File: config.mk
export PLATFORM = asap7
export DESIGN_NAME = mac_operand_feeder
export DESIGN_NICKNAME = d
export VERILOG_FILES = /design/src/rtl/mac_pkg.sv /design/src/rtl/mac_fifo.sv /design/src/rtl/mac_operand_feeder.sv
export SDC_FILE = /design/constraint.sdc
export NUM_CORES = 1
export LEC_CHECK = 0
export BUFFER_PORTS_ARGS = -buffer_cell BUFx2_ASAP7_75t_R
export CAP_MARGIN = 15
export CORE_ASPECT_RATIO = 0.75
export CORE_MARGIN = 1.5
export CORE_UTILIZATION = 61
export CORNER = BC
export DETAILED_ROUTE_END_ITERATION = 7
export GPL_TIMING_DRIVEN = 0
export PLACE_DENSITY = 0.86
export SLEW_MARGIN = 10
export SYNTH_ARGS = -nofsm -noshare
export SYNTH_HDL_FRONTEND = slang
export SYNTH_SLANG_ARGS = --single-unit
File: constraint.sdc
# times in ps, capacitances in fF
create_clock -name clk -period 280 [get_ports clk]
set_input_delay 14 -clock clk [delete_from_list [all_inputs] [get_ports clk]]
set_output_delay 14 -clock clk [all_outputs]
set_load 1 [all_outputs]
File: src/rtl/mac_pkg.sv
// Shared definitions for the MAC datapath: default sizes, feeder FSM states
// and the operand type. Imported by the feeder, its FIFO, the MAC and the controller.
package mac_pkg;

    localparam int DEF_DATA_WIDTH = 8;
    localparam int DEF_DEPTH      = 8;

    typedef enum logic [1:0] {
        IDLE  = 2'd0,
        CLEAR = 2'd1,
        DRAIN = 2'd2,
        DONE  = 2'd3
    } feed_state_t;

    typedef logic [DEF_DATA_WIDTH-1:0] operand_t;

endpackage : mac_pkg

File: src/rtl/mac_fifo.sv
// Synchronous FIFO holding one operand row. The head entry is visible on
// rd_data without a read latency, so a pop and its data belong to the same edge.
module mac_fifo
    import mac_pkg::*;
#(
    parameter int DATA_WIDTH = DEF_DATA_WIDTH,
    parameter int DEPTH      = DEF_DEPTH,
    parameter int CNT_W      = $clog2(DEPTH) + 1
) (
    input  logic                  clk,
    input  logic                  rst_n,
    input  logic                  push,
    input  logic [DATA_WIDTH-1:0] wr_data,
    input  logic                  pop,
    output logic [DATA_WIDTH-1:0] rd_data,
    output logic                  full,
    output logic                  empty,
    output logic [CNT_W-1:0]      count
);

    localparam int IDX_W = $clog2(DEPTH);

    logic [DATA_WIDTH-1:0] mem_q [DEPTH];
    logic [IDX_W-1:0]      wr_ptr_q, wr_ptr_d;
    logic [IDX_W-1:0]      rd_ptr_q, rd_ptr_d;
    logic [CNT_W-1:0]      count_q, count_d;
    logic                  push_ok;
    logic                  pop_ok;

    assign full    = (count_q == CNT_W'(DEPTH));
    assign empty   = (count_q == '0);
    assign count   = count_q;
    assign rd_data = mem_q[rd_ptr_q];
    assign push_ok = push && !full;
    assign pop_ok  = pop && !empty;

    // Next pointers and occupancy; pointers wrap naturally because DEPTH is a power of two.
    always_comb begin
        wr_ptr_d = wr_ptr_q;
        rd_ptr_d = rd_ptr_q;
        count_d  = count_q;
        if (push_ok) wr_ptr_d = wr_ptr_q + 1'b1;
        if (pop_ok)  rd_ptr_d = rd_ptr_q + 1'b1;
        case ({push_ok, pop_ok})
            2'b10:   count_d = count_q + 1'b1;
            2'b01:   count_d = count_q - 1'b1;
            default: count_d = count_q;
        endcase
    end

    // Pointer and occupancy registers.
    // NOTE: all sequential state is assigned with <= so every flop samples pre-edge values.
    always_ff @(posedge clk or negedge rst_n) begin
        if (!rst_n) begin
            wr_ptr_q <= '0;
            rd_ptr_q <= '0;
            count_q  <= '0;
        end else begin
            wr_ptr_q <= wr_ptr_d;
            rd_ptr_q <= rd_ptr_d;
            count_q  <= count_d;
        end
    end

    // Storage array.
    // NOTE: the array has no reset; count/pointers define validity, and leaving it unreset keeps it a plain RAM.
    always_ff @(posedge clk) begin
        if (push_ok) mem_q[wr_ptr_q] <= wr_data;
    end

endmodule : mac_fifo

File: src/rtl/mac_operand_feeder.sv
// Operand feeder for the MAC array: buffers one row of DEPTH operands and, on
// start with a full row, issues one clear cycle followed by DEPTH enable cycles
// (oldest entry first), then a one-cycle done pulse. All MAC-facing outputs are registered.
// Build option: define MAC_FEED_ZERO_SKIP_EN to hold en_out low for zero operands
// during the drain (timing and a_out updates are unchanged).
module mac_operand_feeder
    import mac_pkg::*;
#(
    parameter int DATA_WIDTH = DEF_DATA_WIDTH,
    parameter int DEPTH      = DEF_DEPTH,
    parameter int CNT_W      = $clog2(DEPTH) + 1
) (
    input  logic                  clk,
    input  logic                  rst_n,
    input  logic                  wr_vld,
    input  logic [DATA_WIDTH-1:0] wr_data,
    output logic                  wr_rdy,
    input  logic                  start,
    output logic [DATA_WIDTH-1:0] a_out,
    output logic                  en_out,
    output logic                  clr_out,
    output logic                  busy,
    output logic                  done,
    output logic [CNT_W-1:0]      count
);

    localparam int IDX_W = $clog2(DEPTH);
    localparam logic [IDX_W-1:0] LAST_ISSUE = IDX_W'(DEPTH - 1);

    feed_state_t           state_q, state_d;
    logic [IDX_W-1:0]      issue_q, issue_d;
    logic [DATA_WIDTH-1:0] a_q, a_d;
    logic                  en_q, en_d;
    logic                  clr_q, clr_d;
    logic                  done_q, done_d;

    logic                  fifo_full;
    logic                  fifo_empty;
    logic                  fifo_pop;
    logic [DATA_WIDTH-1:0] fifo_head;
    logic [CNT_W-1:0]      fifo_count;

    mac_fifo #(
        .DATA_WIDTH (DATA_WIDTH),
        .DEPTH      (DEPTH),
        .CNT_W      (CNT_W)
    ) u_fifo (
        .clk     (clk),
        .rst_n   (rst_n),
        .push    (wr_vld),
        .wr_data (wr_data),
        .pop     (fifo_pop),
        .rd_data (fifo_head),
        .full    (fifo_full),
        .empty   (fifo_empty),
        .count   (fifo_count)
    );

    assign wr_rdy  = !fifo_full;
    assign count   = fifo_count;
    assign busy    = (state_q != IDLE);
    assign a_out   = a_q;
    assign en_out  = en_q;
    assign clr_out = clr_q;
    assign done    = done_q;

    // Next state and next registered outputs; the issue counter, not the FIFO
    // occupancy, bounds the drain so concurrent refills cannot extend the row.
    // NOTE: every signal gets a default before the case, so no path can infer a latch.
    always_comb begin
        state_d  = state_q;
        issue_d  = issue_q;
        a_d      = a_q;
        en_d     = 1'b0;
        clr_d    = 1'b0;
        done_d   = 1'b0;
        fifo_pop = 1'b0;
        case (state_q)
            IDLE: begin
                if (start && fifo_count == CNT_W'(DEPTH)) begin
                    state_d = CLEAR;
                    clr_d   = 1'b1;
                end
            end
            CLEAR: begin
                issue_d = '0;
                state_d = DRAIN;
            end
            DRAIN: begin
                fifo_pop = !fifo_empty;
                a_d      = fifo_head;
`ifdef MAC_FEED_ZERO_SKIP_EN
                en_d     = (fifo_head != '0);
`else
                en_d     = 1'b1;
`endif
                issue_d  = issue_q + 1'b1;
                if (issue_q == LAST_ISSUE) state_d = DONE;
            end
            DONE: begin
                done_d  = 1'b1;
                state_d = IDLE;
            end
            default: state_d = IDLE;
        endcase
    end

    // FSM state, issue counter and registered MAC-facing outputs.
    always_ff @(posedge clk or negedge rst_n) begin
        if (!rst_n) begin
            state_q <= IDLE;
            issue_q <= '0;
            a_q     <= '0;
            en_q    <= 1'b0;
            clr_q   <= 1'b0;
            done_q  <= 1'b0;
        end else begin
            state_q <= state_d;
            issue_q <= issue_d;
            a_q     <= a_d;
            en_q    <= en_d;
            clr_q   <= clr_d;
            done_q  <= done_d;
        end
    end

endmodule : mac_operand_feeder

== After elaboration in Yosys (flattened, before gate mapping) ==
Memory sizes are Yosys's and may differ from the RTL's. A register that Yosys moved wholly into a read port is not among the register bits.
Cells that the tools add are included.

* Add/subtract/negate cells: 5
* Multiply operators: 0
* Divide/modulo/power cells: 0
* $lt $le $gt $ge: 0
* Eq/ne operators: 9
* Shift-type cells: 0
* Multiplexer cells: 12
* Bitwise gates (word level): 0
* Reduce and logical (&&, ||, !) cells: 12

{| class="wikitable"
|+ Operators by type and width
! kind !! number
|-
| 3-bit by 1-bit adder with 3-bit output (second input constant) || 3
|-
| 2-bit case mux with 4 select lines || 1
|-
| 4-bit case mux with 2 select lines || 1
|-
| 1-bit 2-to-1 mux || 7
|-
| 2-bit equality test (second input constant) || 3
|-
| 3-bit case mux with 2 select lines || 1
|-
| 2-bit nonzero test || 3
|-
| 4-bit by 1-bit adder with 4-bit output (second input constant) || 1
|-
| 2-bit by 1-bit equality test with 1-bit output (second input constant) || 2
|-
| 4-bit equality test (second input constant) || 1
|-
| 4-bit logical NOT || 1
|-
| 2-bit 2-to-1 mux || 2
|-
| 2-bit != test (second input constant) || 2
|-
| 4-bit by 1-bit subtractor with 4-bit output (second input constant) || 1
|-
| 3-bit equality test (second input constant) || 1
|-
| 1-bit logical AND || 3
|-
| 1-bit logical NOT || 3
|-
| 2-bit logical NOT || 1
|-
| 2-bit AND reduction || 1
|}

* Flip-flop bits (word level): 18
* Latch bits: 0
* Bits in writable memories: 64
* ROM bits: 0
* Input port bits: 12
* Memories: 1

{| class="wikitable"
|+ Memory list
! memory !! depth !! width !! rd ports !! clocked after memory_dff !! wr ports !! RTL line !! RTL
|-
| u_fifo.mem_q || 8 || 8 || 1 || 1 || 1 || mac_fifo.sv:23 || <nowiki>logic [DATA_WIDTH-1:0] mem_q [DEPTH];</nowiki>
|}

== Logic depth before layout (Yosys ltp) ==
Gate-level depths: netlist of the first run.

* Depth after elaboration: 6
* Depth in mapped cells: 10
* Depth with buffers taken out: 8

== Cells and area by module ==
A second synthesis of the first run with hierarchy kept.

* Cell total of the unflattened synthesis: 497
* Area total of the unflattened synthesis: 66.631 µm²

{| class="wikitable"
|+ Modules (own cells, without submodules)
! module !! instances !! cells each !! area each (µm²) !! seq. area each (µm²)
|-
| mac_fifo || 1 || 417 || 55.112 || 22.453
|-
| mac_operand_feeder || 1 || 80 || 11.518 || 6.065
|}

== Worst setup path after synthesis of the first run ==
No wires, ideal clock.

* Path kind: flip-flop to flip-flop
* From: reg u_fifo.count_q[2], in the netlist u_fifo.count[2]
* To: reg u_fifo.count_q[2], in the netlist u_fifo.count[2]
* Arrival: 206.3 ps
* Required time: 265.3 ps
* Path slack: 59.0 ps
* Stages on the path, launching flop included: 10
* Path through: DFFASRHQNx1 AND4x2 OR3x1 BUFx3 NOR2x1 FAx1 INVx1 AND3x1 AO21x1 XNOR2x2

* Word-level cells in the longest chain between the ends: 6
* Elaborated cells between the ends (all ways): 13

{| class="wikitable"
|+ RTL lines
! what !! RTL line !! RTL
|-
| start, declared || mac_fifo.sv:26 || <nowiki>logic [CNT_W-1:0] count_q, count_d;</nowiki>
|-
| start signal, assigned || mac_fifo.sv:61 || <nowiki>count_q <= count_d;</nowiki>
|-
| 4-bit logical NOT || mac_fifo.sv:31 || <nowiki>assign empty = (count_q == '0);</nowiki>
|-
| 1-bit logical NOT || mac_fifo.sv:35, mac_operand_feeder.sv:90 ||
|-
| 1-bit 2-to-1 mux || mac_operand_feeder.sv:78 || <nowiki>case (state_q)</nowiki>
|-
| 1-bit logical AND || mac_fifo.sv:35 || <nowiki>assign pop_ok = pop && !empty;</nowiki>
|-
| 2-bit by 1-bit equality test with 1-bit output or 2-bit equality test (tied branches) || mac_fifo.sv:44 || <nowiki>case ({push_ok, pop_ok})</nowiki>
|-
| 4-bit case mux with 2 select lines or 2-bit nonzero test (tied branches) || - ||
|}

Several ways; a longest one is shown, not always the timed one.
A chain may end at the register's enable or synchronous reset.

== Worst setup path in the final report of the first run ==
Same ends and word-level chain as after synthesis.

==> results.ini, run 1 <==
[run_status]
run_status = completed

[clocking]
clkLatencyLatePin_ps = 50
clock_sink_count = 90
cts-buffers-inserted = 9
clockRootBuffer = BUFx4_ASAP7_75t_R
cts_resized = 0
cts_tree = done
cts_max_level = 3
cts-hold-fix-buffers = 23
post-cts-setup-buffer-count = 0
cts_buffer_depth = 2
clkTransAtPathRegs_ps = 21

[global_routing]
gr-total-overflow = 0
grt_first_pass_wirelength_mm = 1.91
grt_start_max_net_pins = 27
via_count_of_the_first_global_routing_pass = 3832
global_route_usage_over_all_layers = 0.0896

[placed_design]
buffer_ports.inserted = 28
finalWeightedCongestion = 0.584
detailed_place_hpwl_um = 873
placement.cell_area_sq_um = 66.5
dpl_worst_slack_ps = 51.0

[floorplan]
row_count = 31
die_h_um = 11.7
fp.dieArea_sq_um = 171
top_level_port_count = 29
placeable_core_region_sq_um = 96.7
floorplan.initialDensity = 0.636
die_x_um = 14.6

[drt]
drcViolationCount = 0
detail-route-antenna-nets = 0
route.detailed.vias_per_inst = 7.05
routedWlPerCell_um = 2.00
detailedRoute.firstPassIterationCount = 4
postRouteWirelength_mm = 1.22
vias = 4316
dr.first_iter.drc_count = 107

[pwr]
power-per-cell-area_nw_per_um2 = 37500
vdd_ir_drop_max_v = 0.00807
total_leakage_power_nw = 40.1

[timing]
tightestPinTransition_ps = 88.6
setup_viol_count_final = 0
fin_skew_ps = 3.57
total_negative_setup_slack_ps = 0
final-hold-violation-count = 0
setup_repair_after_global_routing_missed_its_margin = no
finalMaxSlewViolations = 0
min_period_ps = 232
final.period_utilization = 0.828
finalWorstSetupSlack_ps = 48.3
final.hold.worst_slack_ps = 2.58
slew-limit-headroom = 0.723
timing.fmax_mhz = 4320

[critical_path]
critPathArrivalTime_ps = 270
regToRegStartpoint = u_fifo.count[2]
r2r_end = u_fifo.count[2]
timing.reg2reg.worst_path_depth = 9
worstSetupStartpointType = flop
worst-r2r-setup-slack_ps = 48
critical_path_class = reg2reg
end_kind = flop
critPathRequiredTime_ps = 319
timing.critical_path.fanout_max = 7

[synthesis]
synthesis.instances = 455
netlist-cell-type-count = 29
netlist_area_sq_um = 61.6
postSynth.asyncResetShare = 0.289
synth-main-ff-cell = DFFHQNx1_ASAP7_75t_R
avgSynthCellArea_sq_um = 0.135
yosys_warnings = 1
synth-seq-cells = 90
synth_sequential_area_ratio = 0.463

[finish]
syn2layout_area_growth_pct = 13.8
post-route-cell-area_sq_um = 70.1
fillers = 508
layout-drive-gt1-share = 0.333
num_antenna_cells = 0
nets = 558
final_core_util = 0.724

[worst_hold_path]
worstHoldEndpoint = u_fifo.mem_q[5][0]
worst_hold_path_type = in2reg
hold_path.startpoint = wr_data[0]
timing.hold.worst_path_depth = 3

[flow_run]
maxCapViolations = 0

-- worst max path at each step --
| stage | end | slack (ps) | cells past startpoint | start |
|---|---|---|---|---|
| after floorplan | u_fifo.count[2] | 59 | 9 | u_fifo.count[2] |
| after global placement | u_fifo.count[2] | 52 | 9 | u_fifo.count[2] |
| after detailed placement | u_fifo.count[2] | 51 | 9 | u_fifo.count[2] |
| after CTS | u_fifo.count[2] | 49 | 9 | u_fifo.count[2] |
| after global routing | u_fifo.count[2] | 42 | 9 | u_fifo.count[2] |
| final | u_fifo.count[2] | 48 | 9 | u_fifo.count[2] |
-- flip-flops by register name, indices dropped and copies added, names as in the netlist --
| register | count |
|---|---|
| a_out | 8 |
| clr_out | 1 |
| done | 1 |
| en_out | 1 |
| issue_q | 3 |
| state_q | 2 |
| u_fifo.count | 4 |
| u_fifo.mem_q | 64 |
| u_fifo.rd_ptr_q | 3 |
| u_fifo.wr_ptr_q | 3 |
-- stage by stage --
stage / total power, mW / instances
2_1_floorplan: 2.16 / 480
3_3_place_gp: 2.31 / 570
3_5_place_dp: 2.34 / 570
4_1_cts: 2.62 / 609
5_1_grt: 2.71 / 612
6_report: 2.63 / 612
-- power breakdown --
part	switching (mW)	leakage, nW	total, mW	internal, mW
clock	0.175	1.27	0.288	0.114
combinational	0.576	26.1	1.25	0.672
sequential	0.183	12.7	1.09	0.907
-- area by class of cell --
class	count	area, sq um	share of cell area
inverter	61	2.67	0.0381
sequential	90	28.5	0.407
timing repair buffer	54	3.94	0.0562
buffer	30	3.46	0.0493
tie	26	1.14	0.0162
multi-input combinational	273	26.9	0.384
clock inverter	5	0.452	0.00645
clock buffer	11	1.21	0.0173
tap	62	1.81	0.0258
-- layer usage --
| metal | wire length [um] | vias up | global-route usage | share of wire |
|---|---|---|---|---|
| M3 | 574 | 295 | 0.169 | 0.47 |
| M1 | - | 1645 | - | - |
| M7 | 0 | - | 0 | 0 |
| M2 | 445 | 2340 | 0.217 | 0.36 |
| M6 | 0 | 0 | 0 | 0 |
| M4 | 172 | 36 | 0.0290 | 0.14 |
| M5 | 29 | 0 | 0.0236 | 0.024 |
-- worst max-delay path: stages (launching register included) --
cell and delay (ps):
DFFASRHQNx1_ASAP7_75t_R 64, AND4x2_ASAP7_75t_R 24, OR3x1_ASAP7_75t_R 20, BUFx3_ASAP7_75t_R 19
NOR2x1_ASAP7_75t_R 13, FAx1_ASAP7_75t_R 15, INVx1_ASAP7_75t_R 13, AND3x1_ASAP7_75t_R 19
AO21x1_ASAP7_75t_R 13, XNOR2x2_ASAP7_75t_R 21
-- Yosys cell counts, types with 2 or more instances --
library cell / number / share of area
BUFx3_ASAP7_75t_R: 4 / 0.0057
NOR2x1_ASAP7_75t_R: 56 / 0.080
AO32x1_ASAP7_75t_R: 2 / 0.0038
AO21x1_ASAP7_75t_R: 57 / 0.081
OR4x1_ASAP7_75t_R: 2 / 0.0033
AO21x2_ASAP7_75t_R: 4 / 0.0066
DFFHQNx1_ASAP7_75t_R: 64 / 0.30
AND2x2_ASAP7_75t_R: 5 / 0.0071
BUFx6f_ASAP7_75t_R: 11 / 0.026
AND4x1_ASAP7_75t_R: 3 / 0.0050
DFFASRHQNx1_ASAP7_75t_R: 26 / 0.16
XOR2x2_ASAP7_75t_R: 2 / 0.0052
OAI21x1_ASAP7_75t_R: 3 / 0.0057
AND3x1_ASAP7_75t_R: 9 / 0.013
OA21x2_ASAP7_75t_R: 27 / 0.045
OR3x1_ASAP7_75t_R: 2 / 0.0028
XNOR2x2_ASAP7_75t_R: 7 / 0.018
OR5x1_ASAP7_75t_R: 9 / 0.017
OA211x2_ASAP7_75t_R: 35 / 0.066
BUFx12f_ASAP7_75t_R: 2 / 0.0085
BUFx2_ASAP7_75t_R: 12 / 0.014
NAND2x1_ASAP7_75t_R: 46 / 0.065
INVx1_ASAP7_75t_R: 61 / 0.043
-- placed cells by master, fill, tap and decap left out, drive strengths merged, types with 3 or more instances in the layout --
cell and count:
TIEHI 26, AND2 5, OAI21 3, NOR2 56, BUF 95, OA21 27, AND4 4, AND3 9
OR5 9, OA211 35, INV 66, XNOR2 7, AO21 61, DFFHQN 64, DFFASRHQN 26, NAND2 46
-- logic make-up after synthesis --
| family | Yosys count | share of synthesized area |
|---|---|---|
| buf+inv | 91 | 0.0995 |
| simple gates | 135 | 0.202 |
| xor+xnor | 9 | 0.0234 |
| compound gates | 128 | 0.208 |
| fa+ha+maj | 1 | 0.00332 |
| flops | 90 | 0.463 |
| other cells | 1 | 0.000711 |
(Power assumes the default switching activity.)
==> inputs of run 2 (changes only) <==
- clock period: 280 -> 230 ps (I/O delays scaled with it)
==> results.ini, run 2 (same netlist as run 1, synthesis figures left out) <==
[run_status]
run_status = completed

[finish]
top_library_cells_by_usage_in_the_layout_fill_and_taps_aside = 66 x BUFx2_ASAP7_75t_R, 64 x DFFHQNx1_ASAP7_75t_R, 61 x INVx1_ASAP7_75t_R
largest_reg_flops = 64
layout-drive-gt1-share = 0.337
syn2layout_area_growth_pct = 14.3
nets = 560
post-route-cell-area_sq_um = 70.4
registers.top_by_ff_count = u_fifo.mem_q
num_antenna_cells = 0
layout.cells.most_common = BUFx2_ASAP7_75t_R

[timing]
final-hold-violation-count = 0
fin_skew_ps = 3.62
final.period_utilization = 0.974
total_negative_setup_slack_ps = 0
finalMaxSlewViolations = 0
min_period_ps = 224
setup_viol_count_final = 0
timing.fmax_mhz = 4470
tightestPinTransition_ps = 85.3
slew-limit-headroom = 0.733
setup_repair_after_global_routing_missed_its_margin = no
final.hold.worst_slack_ps = 2.01

[critical_path]
crit_end = u_fifo.count[2]
worst-path-buf-inv = 2
timing.critical_path.cells = AND4x2, OR3x1, BUFx6f, NOR2x2, FAx1, INVx1, AND3x1, AO21x1, XNOR2x2
regToRegStartpoint = u_fifo.count[1]
critPathSlowestCell = DFFASRHQNx1_ASAP7_75t_R
crit_family = simple AND/OR/NAND/NOR gates
startpoint = u_fifo.count[1]
timing.reg2reg.worst_path_depth = 9
timing.critical_path.fanout_max = 7
critPathRequiredTime_ps = 269
critPathArrivalTime_ps = 263
r2r_end = u_fifo.count[2]
end_kind = flop
timing.critical_path.depth = 9
critical_path_class = reg2reg
worst-r2r-setup-slack_ps = 6
critPathMaxStageDelay_ps = 61
worstSetupStartpointType = flop

[pwr]
finalPower_mw = 3.22
power-per-cell-area_nw_per_um2 = 45700
vdd_ir_drop_max_v = 0.00985
total_leakage_power_nw = 40.4

[drt]
vias = 4359
routedWlPerCell_um = 2.01
detailedRoute.firstPassIterationCount = 4
postRouteWirelength_mm = 1.23
drcViolationCount = 0
route.detailed.vias_per_inst = 7.10
dr.first_iter.drc_count = 141
detail-route-antenna-nets = 0

[global_routing]
gr-total-overflow = 0
grt_first_pass_wirelength_mm = 1.93
global_route_usage_over_all_layers = 0.0907
grt_start_max_net_pins = 27
via_count_of_the_first_global_routing_pass = 3869

[clocking]
clkTransAtPathRegs_ps = 21
clkLatencyLatePin_ps = 50
cts-buffers-inserted = 9
cts_tree = done
clockRootBuffer = BUFx4_ASAP7_75t_R
clock_sink_count = 90
cts_buffer_depth = 2
cts_max_level = 3

[floorplan]
floorplan.initialDensity = 0.636
row_count = 31
fp.dieArea_sq_um = 171
die_x_um = 14.6
top_level_port_count = 29
die_h_um = 11.7
placeable_core_region_sq_um = 96.7

[placed_design]
detailed_place_hpwl_um = 873
placement.cell_area_sq_um = 66.5
buffer_ports.inserted = 28
finalWeightedCongestion = 0.584

[worst_hold_path]
timing.hold.worst_path_depth = 4
worst_hold_path_type = in2reg

[flow_run]
maxCapViolations = 0

==> run 2: layout make-up <==
type                       instances  area, sq um
sequential                        90         28.5
multi-input combinational        273         26.9
fill                             511         26.4
timing repair buffer              56         4.11
buffer                            30         3.53
inverter                          61         2.67
tap                               62         1.81
clock buffer                      11         1.21
tie                               26         1.14
clock inverter                     5        0.452
==> run 2: what timing repair did <==
item	4_1_cts	5_1_grt
endpoints found under the setup margin	1	1
hold endpoints to repair	93	0
gates resized for setup	1	2
hold buffers	26	0
setup buffers	2	0
pin swaps	0	1
==> run 2: worst min-delay path by stage <==
stage | to | startpoint | slack (ps)
2_1_floorplan | a_out[0] | rst_n | -5
3_3_place_gp | clr_out | start | 25
3_5_place_dp | clr_out | start | 25
4_1_cts | u_fifo.mem_q[0][5] | wr_data[5] | 2
5_1_grt | u_fifo.mem_q[0][5] | wr_data[5] | 0.5
6_report | u_fifo.mem_q[0][5] | wr_data[5] | 2
==> run 2: report_power, final <==
group | switching, mW | internal [mW] | leakage (nW)
clock network | 0.213 | 0.138 | 1.27
logic | 0.709 | 0.831 | 26.4
registers | 0.221 | 1.10 | 12.7
==> run 2: layer usage <==
layer | up-vias | track usage | routed length, um
M1 | 1649 | - | -
M6 | 0 | 0 | 0
M5 | 0 | 0.0248 | 30
M4 | 42 | 0.0322 | 191
M7 | - | 0 | 0
M2 | 2344 | 0.216 | 437
M3 | 324 | 0.171 | 573
==> run 2: worst register-to-register path, stage delays in order (launching register included) <==
cell	delay [ps]
DFFASRHQNx1_ASAP7_75t_R	61
AND4x2_ASAP7_75t_R	32
OR3x1_ASAP7_75t_R	15
BUFx6f_ASAP7_75t_R	16
NOR2x2_ASAP7_75t_R	12
FAx1_ASAP7_75t_R	16
INVx1_ASAP7_75t_R	13
AND3x1_ASAP7_75t_R	13
AO21x1_ASAP7_75t_R	16
XNOR2x2_ASAP7_75t_R	20
==> run 2: metrics by stage <==
stage | worst slack, ps | utilization | std cells
2_1_floorplan | 9.03 | - | 480
3_3_place_gp | 2.47 | 0.688 | 570
3_5_place_dp | 1.05 | 0.688 | 570
4_1_cts | 3.14 | 0.726 | 614
5_1_grt | 1.25 | 0.727 | 614
6_report | 6.09 | 0.727 | 614
==> inputs of run 3 (changes only) <==
- CELL_PAD_IN_SITES_DETAIL_PLACEMENT: default -> 1
- CELL_PAD_IN_SITES_GLOBAL_PLACEMENT: default -> 2
- CORE_UTILIZATION: 61 -> 41
- GPL_ROUTABILITY_DRIVEN: default -> 0
- PLACE_DENSITY: 0.86 -> 0.85
==> results.ini, run 3 (same netlist as run 1, synthesis figures left out) <==
[pwr]
total_leakage_power_nw = 40.7
power.share.combinational = 0.486
netSwitchingFraction = 0.353
sequentialPowerShare = 0.406
power-per-cell-area_nw_per_um2 = 45500
internal-power_mw = 2.10
clkPwrFrac = 0.107
p_switching_mw = 1.14
vdd_ir_drop_max_v = 0.00855

[finish]
multiInputGateArea_sq_um = 26.9
final_core_util = 0.492
num_antenna_cells = 0
seq_area_sq_um = 28.5
fillers = 1026
top_library_cells_by_usage_in_the_layout_fill_and_taps_aside = 69 x BUFx2_ASAP7_75t_R, 64 x DFFHQNx1_ASAP7_75t_R, 61 x INVx1_ASAP7_75t_R
nets = 565
post-route-cell-area_sq_um = 71.2
layout.cells.most_common = BUFx2_ASAP7_75t_R
syn2layout_area_growth_pct = 15.7
largest_reg_flops = 64
registers.top_by_ff_count = u_fifo.mem_q
layout-drive-gt1-share = 0.343

[floorplan]
top_level_port_count = 29
floorplan.initialDensity = 0.426
die_x_um = 17.1
fp.dieArea_sq_um = 233
die_h_um = 13.6
row_count = 38
placeable_core_region_sq_um = 145

[global_routing]
grt_start_max_net_pins = 27
via_count_of_the_first_global_routing_pass = 3995
gr-total-overflow = 0
grt_first_pass_wirelength_mm = 2.18
global_route_usage_over_all_layers = 0.0762

[clocking]
clkLatencyLatePin_ps = 49
cts_tree = done
cts-buffers-inserted = 9
cts_max_level = 3
clock_sink_count = 90
clkTransAtPathRegs_ps = 19
clockRootBuffer = BUFx4_ASAP7_75t_R
cts_buffer_depth = 2

[placed_design]
placement.cell_area_sq_um = 66.9
detailed_place_hpwl_um = 988
buffer_ports.inserted = 28

[critical_path]
end_kind = flop
worstSetupStartpointType = flop
critPathRequiredTime_ps = 267
critical_path_class = reg2reg
timing.critical_path.fanout_max = 7
critPathArrivalTime_ps = 258
worst-r2r-setup-slack_ps = 9

[timing]
final.period_utilization = 0.961
setup_repair_after_global_routing_missed_its_margin = no
finalMaxSlewViolations = 0
fin_skew_ps = 3.33
total_negative_setup_slack_ps = 0
final-hold-violation-count = 0
setup_viol_count_final = 0
min_period_ps = 221
timing.fmax_mhz = 4530
tightestPinTransition_ps = 93.2
slew-limit-headroom = 0.709

[drt]
drcViolationCount = 0
route.detailed.vias_per_inst = 6.83
detail-route-antenna-nets = 0
vias = 4324
dr.first_iter.drc_count = 86
detailedRoute.firstPassIterationCount = 4
postRouteWirelength_mm = 1.43
routedWlPerCell_um = 2.25

[flow_run]
maxCapViolations = 0

[worst_hold_path]
worst_hold_path_type = in2async

[run_status]
run_status = completed

## run 3: changes by cell type in the layout (fill, tap and decap cells not counted), sizes merged
cell | before | now
BUF | 97 | 105
INV | 66 | 63
## run 3: final cells by class
cell class,instances,share of cell area
Clock inverter,2,0.00205
Tap cell,76,0.0311
Sequential cell,90,0.401
Tie cell,26,0.0160
Clock buffer,14,0.0205
Inverter,61,0.0375
Timing Repair Buffer,61,0.0641
Buffer,30,0.0500
Multi-Input combinational cell,273,0.378
## run 3: routing by layer
layer	routed length, um	GRT usage	vias to the layer above
M5	29	0.0188	0
M3	637	0.139	203
M2	648	0.194	2427
M6	0	0	0
M1	-	-	1659
M4	111	0.0211	35
M7	0	0	-
## run 3: path summary, 6_finish.rpt
path                                     from                  to  cells after the start
max                           u_fifo.count[0]     u_fifo.count[2]                     10
min in group clk                   wr_data[7]  u_fifo.mem_q[4][7]                      4
max in group asynchronous               rst_n            a_out[5]                      4
min reg2reg                u_fifo.mem_q[2][3]  u_fifo.mem_q[2][3]                      2
min                                     rst_n     u_fifo.count[0]                      4
max reg2reg                   u_fifo.count[0]     u_fifo.count[2]                     10
## run 3: power by group through the flow
stage	clock (mW)	sequential, mW	combinational, mW
5_1_grt	0.368	1.34	1.65
2_1_floorplan	0	1.32	1.31
3_5_place_dp	0	1.35	1.52
3_3_place_gp	0	1.34	1.50
4_1_cts	0.353	1.32	1.57
6_report	0.347	1.32	1.58
## run 3: through the flow
| stage | cells | hold slack [ps] | setup WS [ps] | total power, mW |
|---|---|---|---|---|
| after floorplan | 480 | -5.40 | 9.03 | 2.63 |
| after global placement | 584 | 25.2 | 0.765 | 2.84 |
| after detailed placement | 584 | 25.4 | -0.413 | 2.87 |
| after CTS | 632 | 0.126 | 1.08 | 3.24 |
| after global routing | 633 | 2.14 | 2.11 | 3.35 |
| final | 633 | 3.33 | 9.05 | 3.24 |
## run 3: critical path, stage by stage (launching register included)
cell                     delay, ps
DFFASRHQNx1_ASAP7_75t_R         44
BUFx6f_ASAP7_75t_R              18
AND4x2_ASAP7_75t_R              25
OR3x1_ASAP7_75t_R               15
BUFx6f_ASAP7_75t_R              16
NOR2x2_ASAP7_75t_R              10
FAx1_ASAP7_75t_R                16
INVx1_ASAP7_75t_R               12
AND3x1_ASAP7_75t_R              13
AO21x1_ASAP7_75t_R              16
XNOR2x2_ASAP7_75t_R             20
## run 3: repair_timing
action | in CTS | in global routing
setup buffers | 4 | 0
resized for setup | 0 | 4
endpoints found under the hold margin | 93 | 2
endpoints found under the setup margin | 1 | 1
hold buffers | 28 | 1
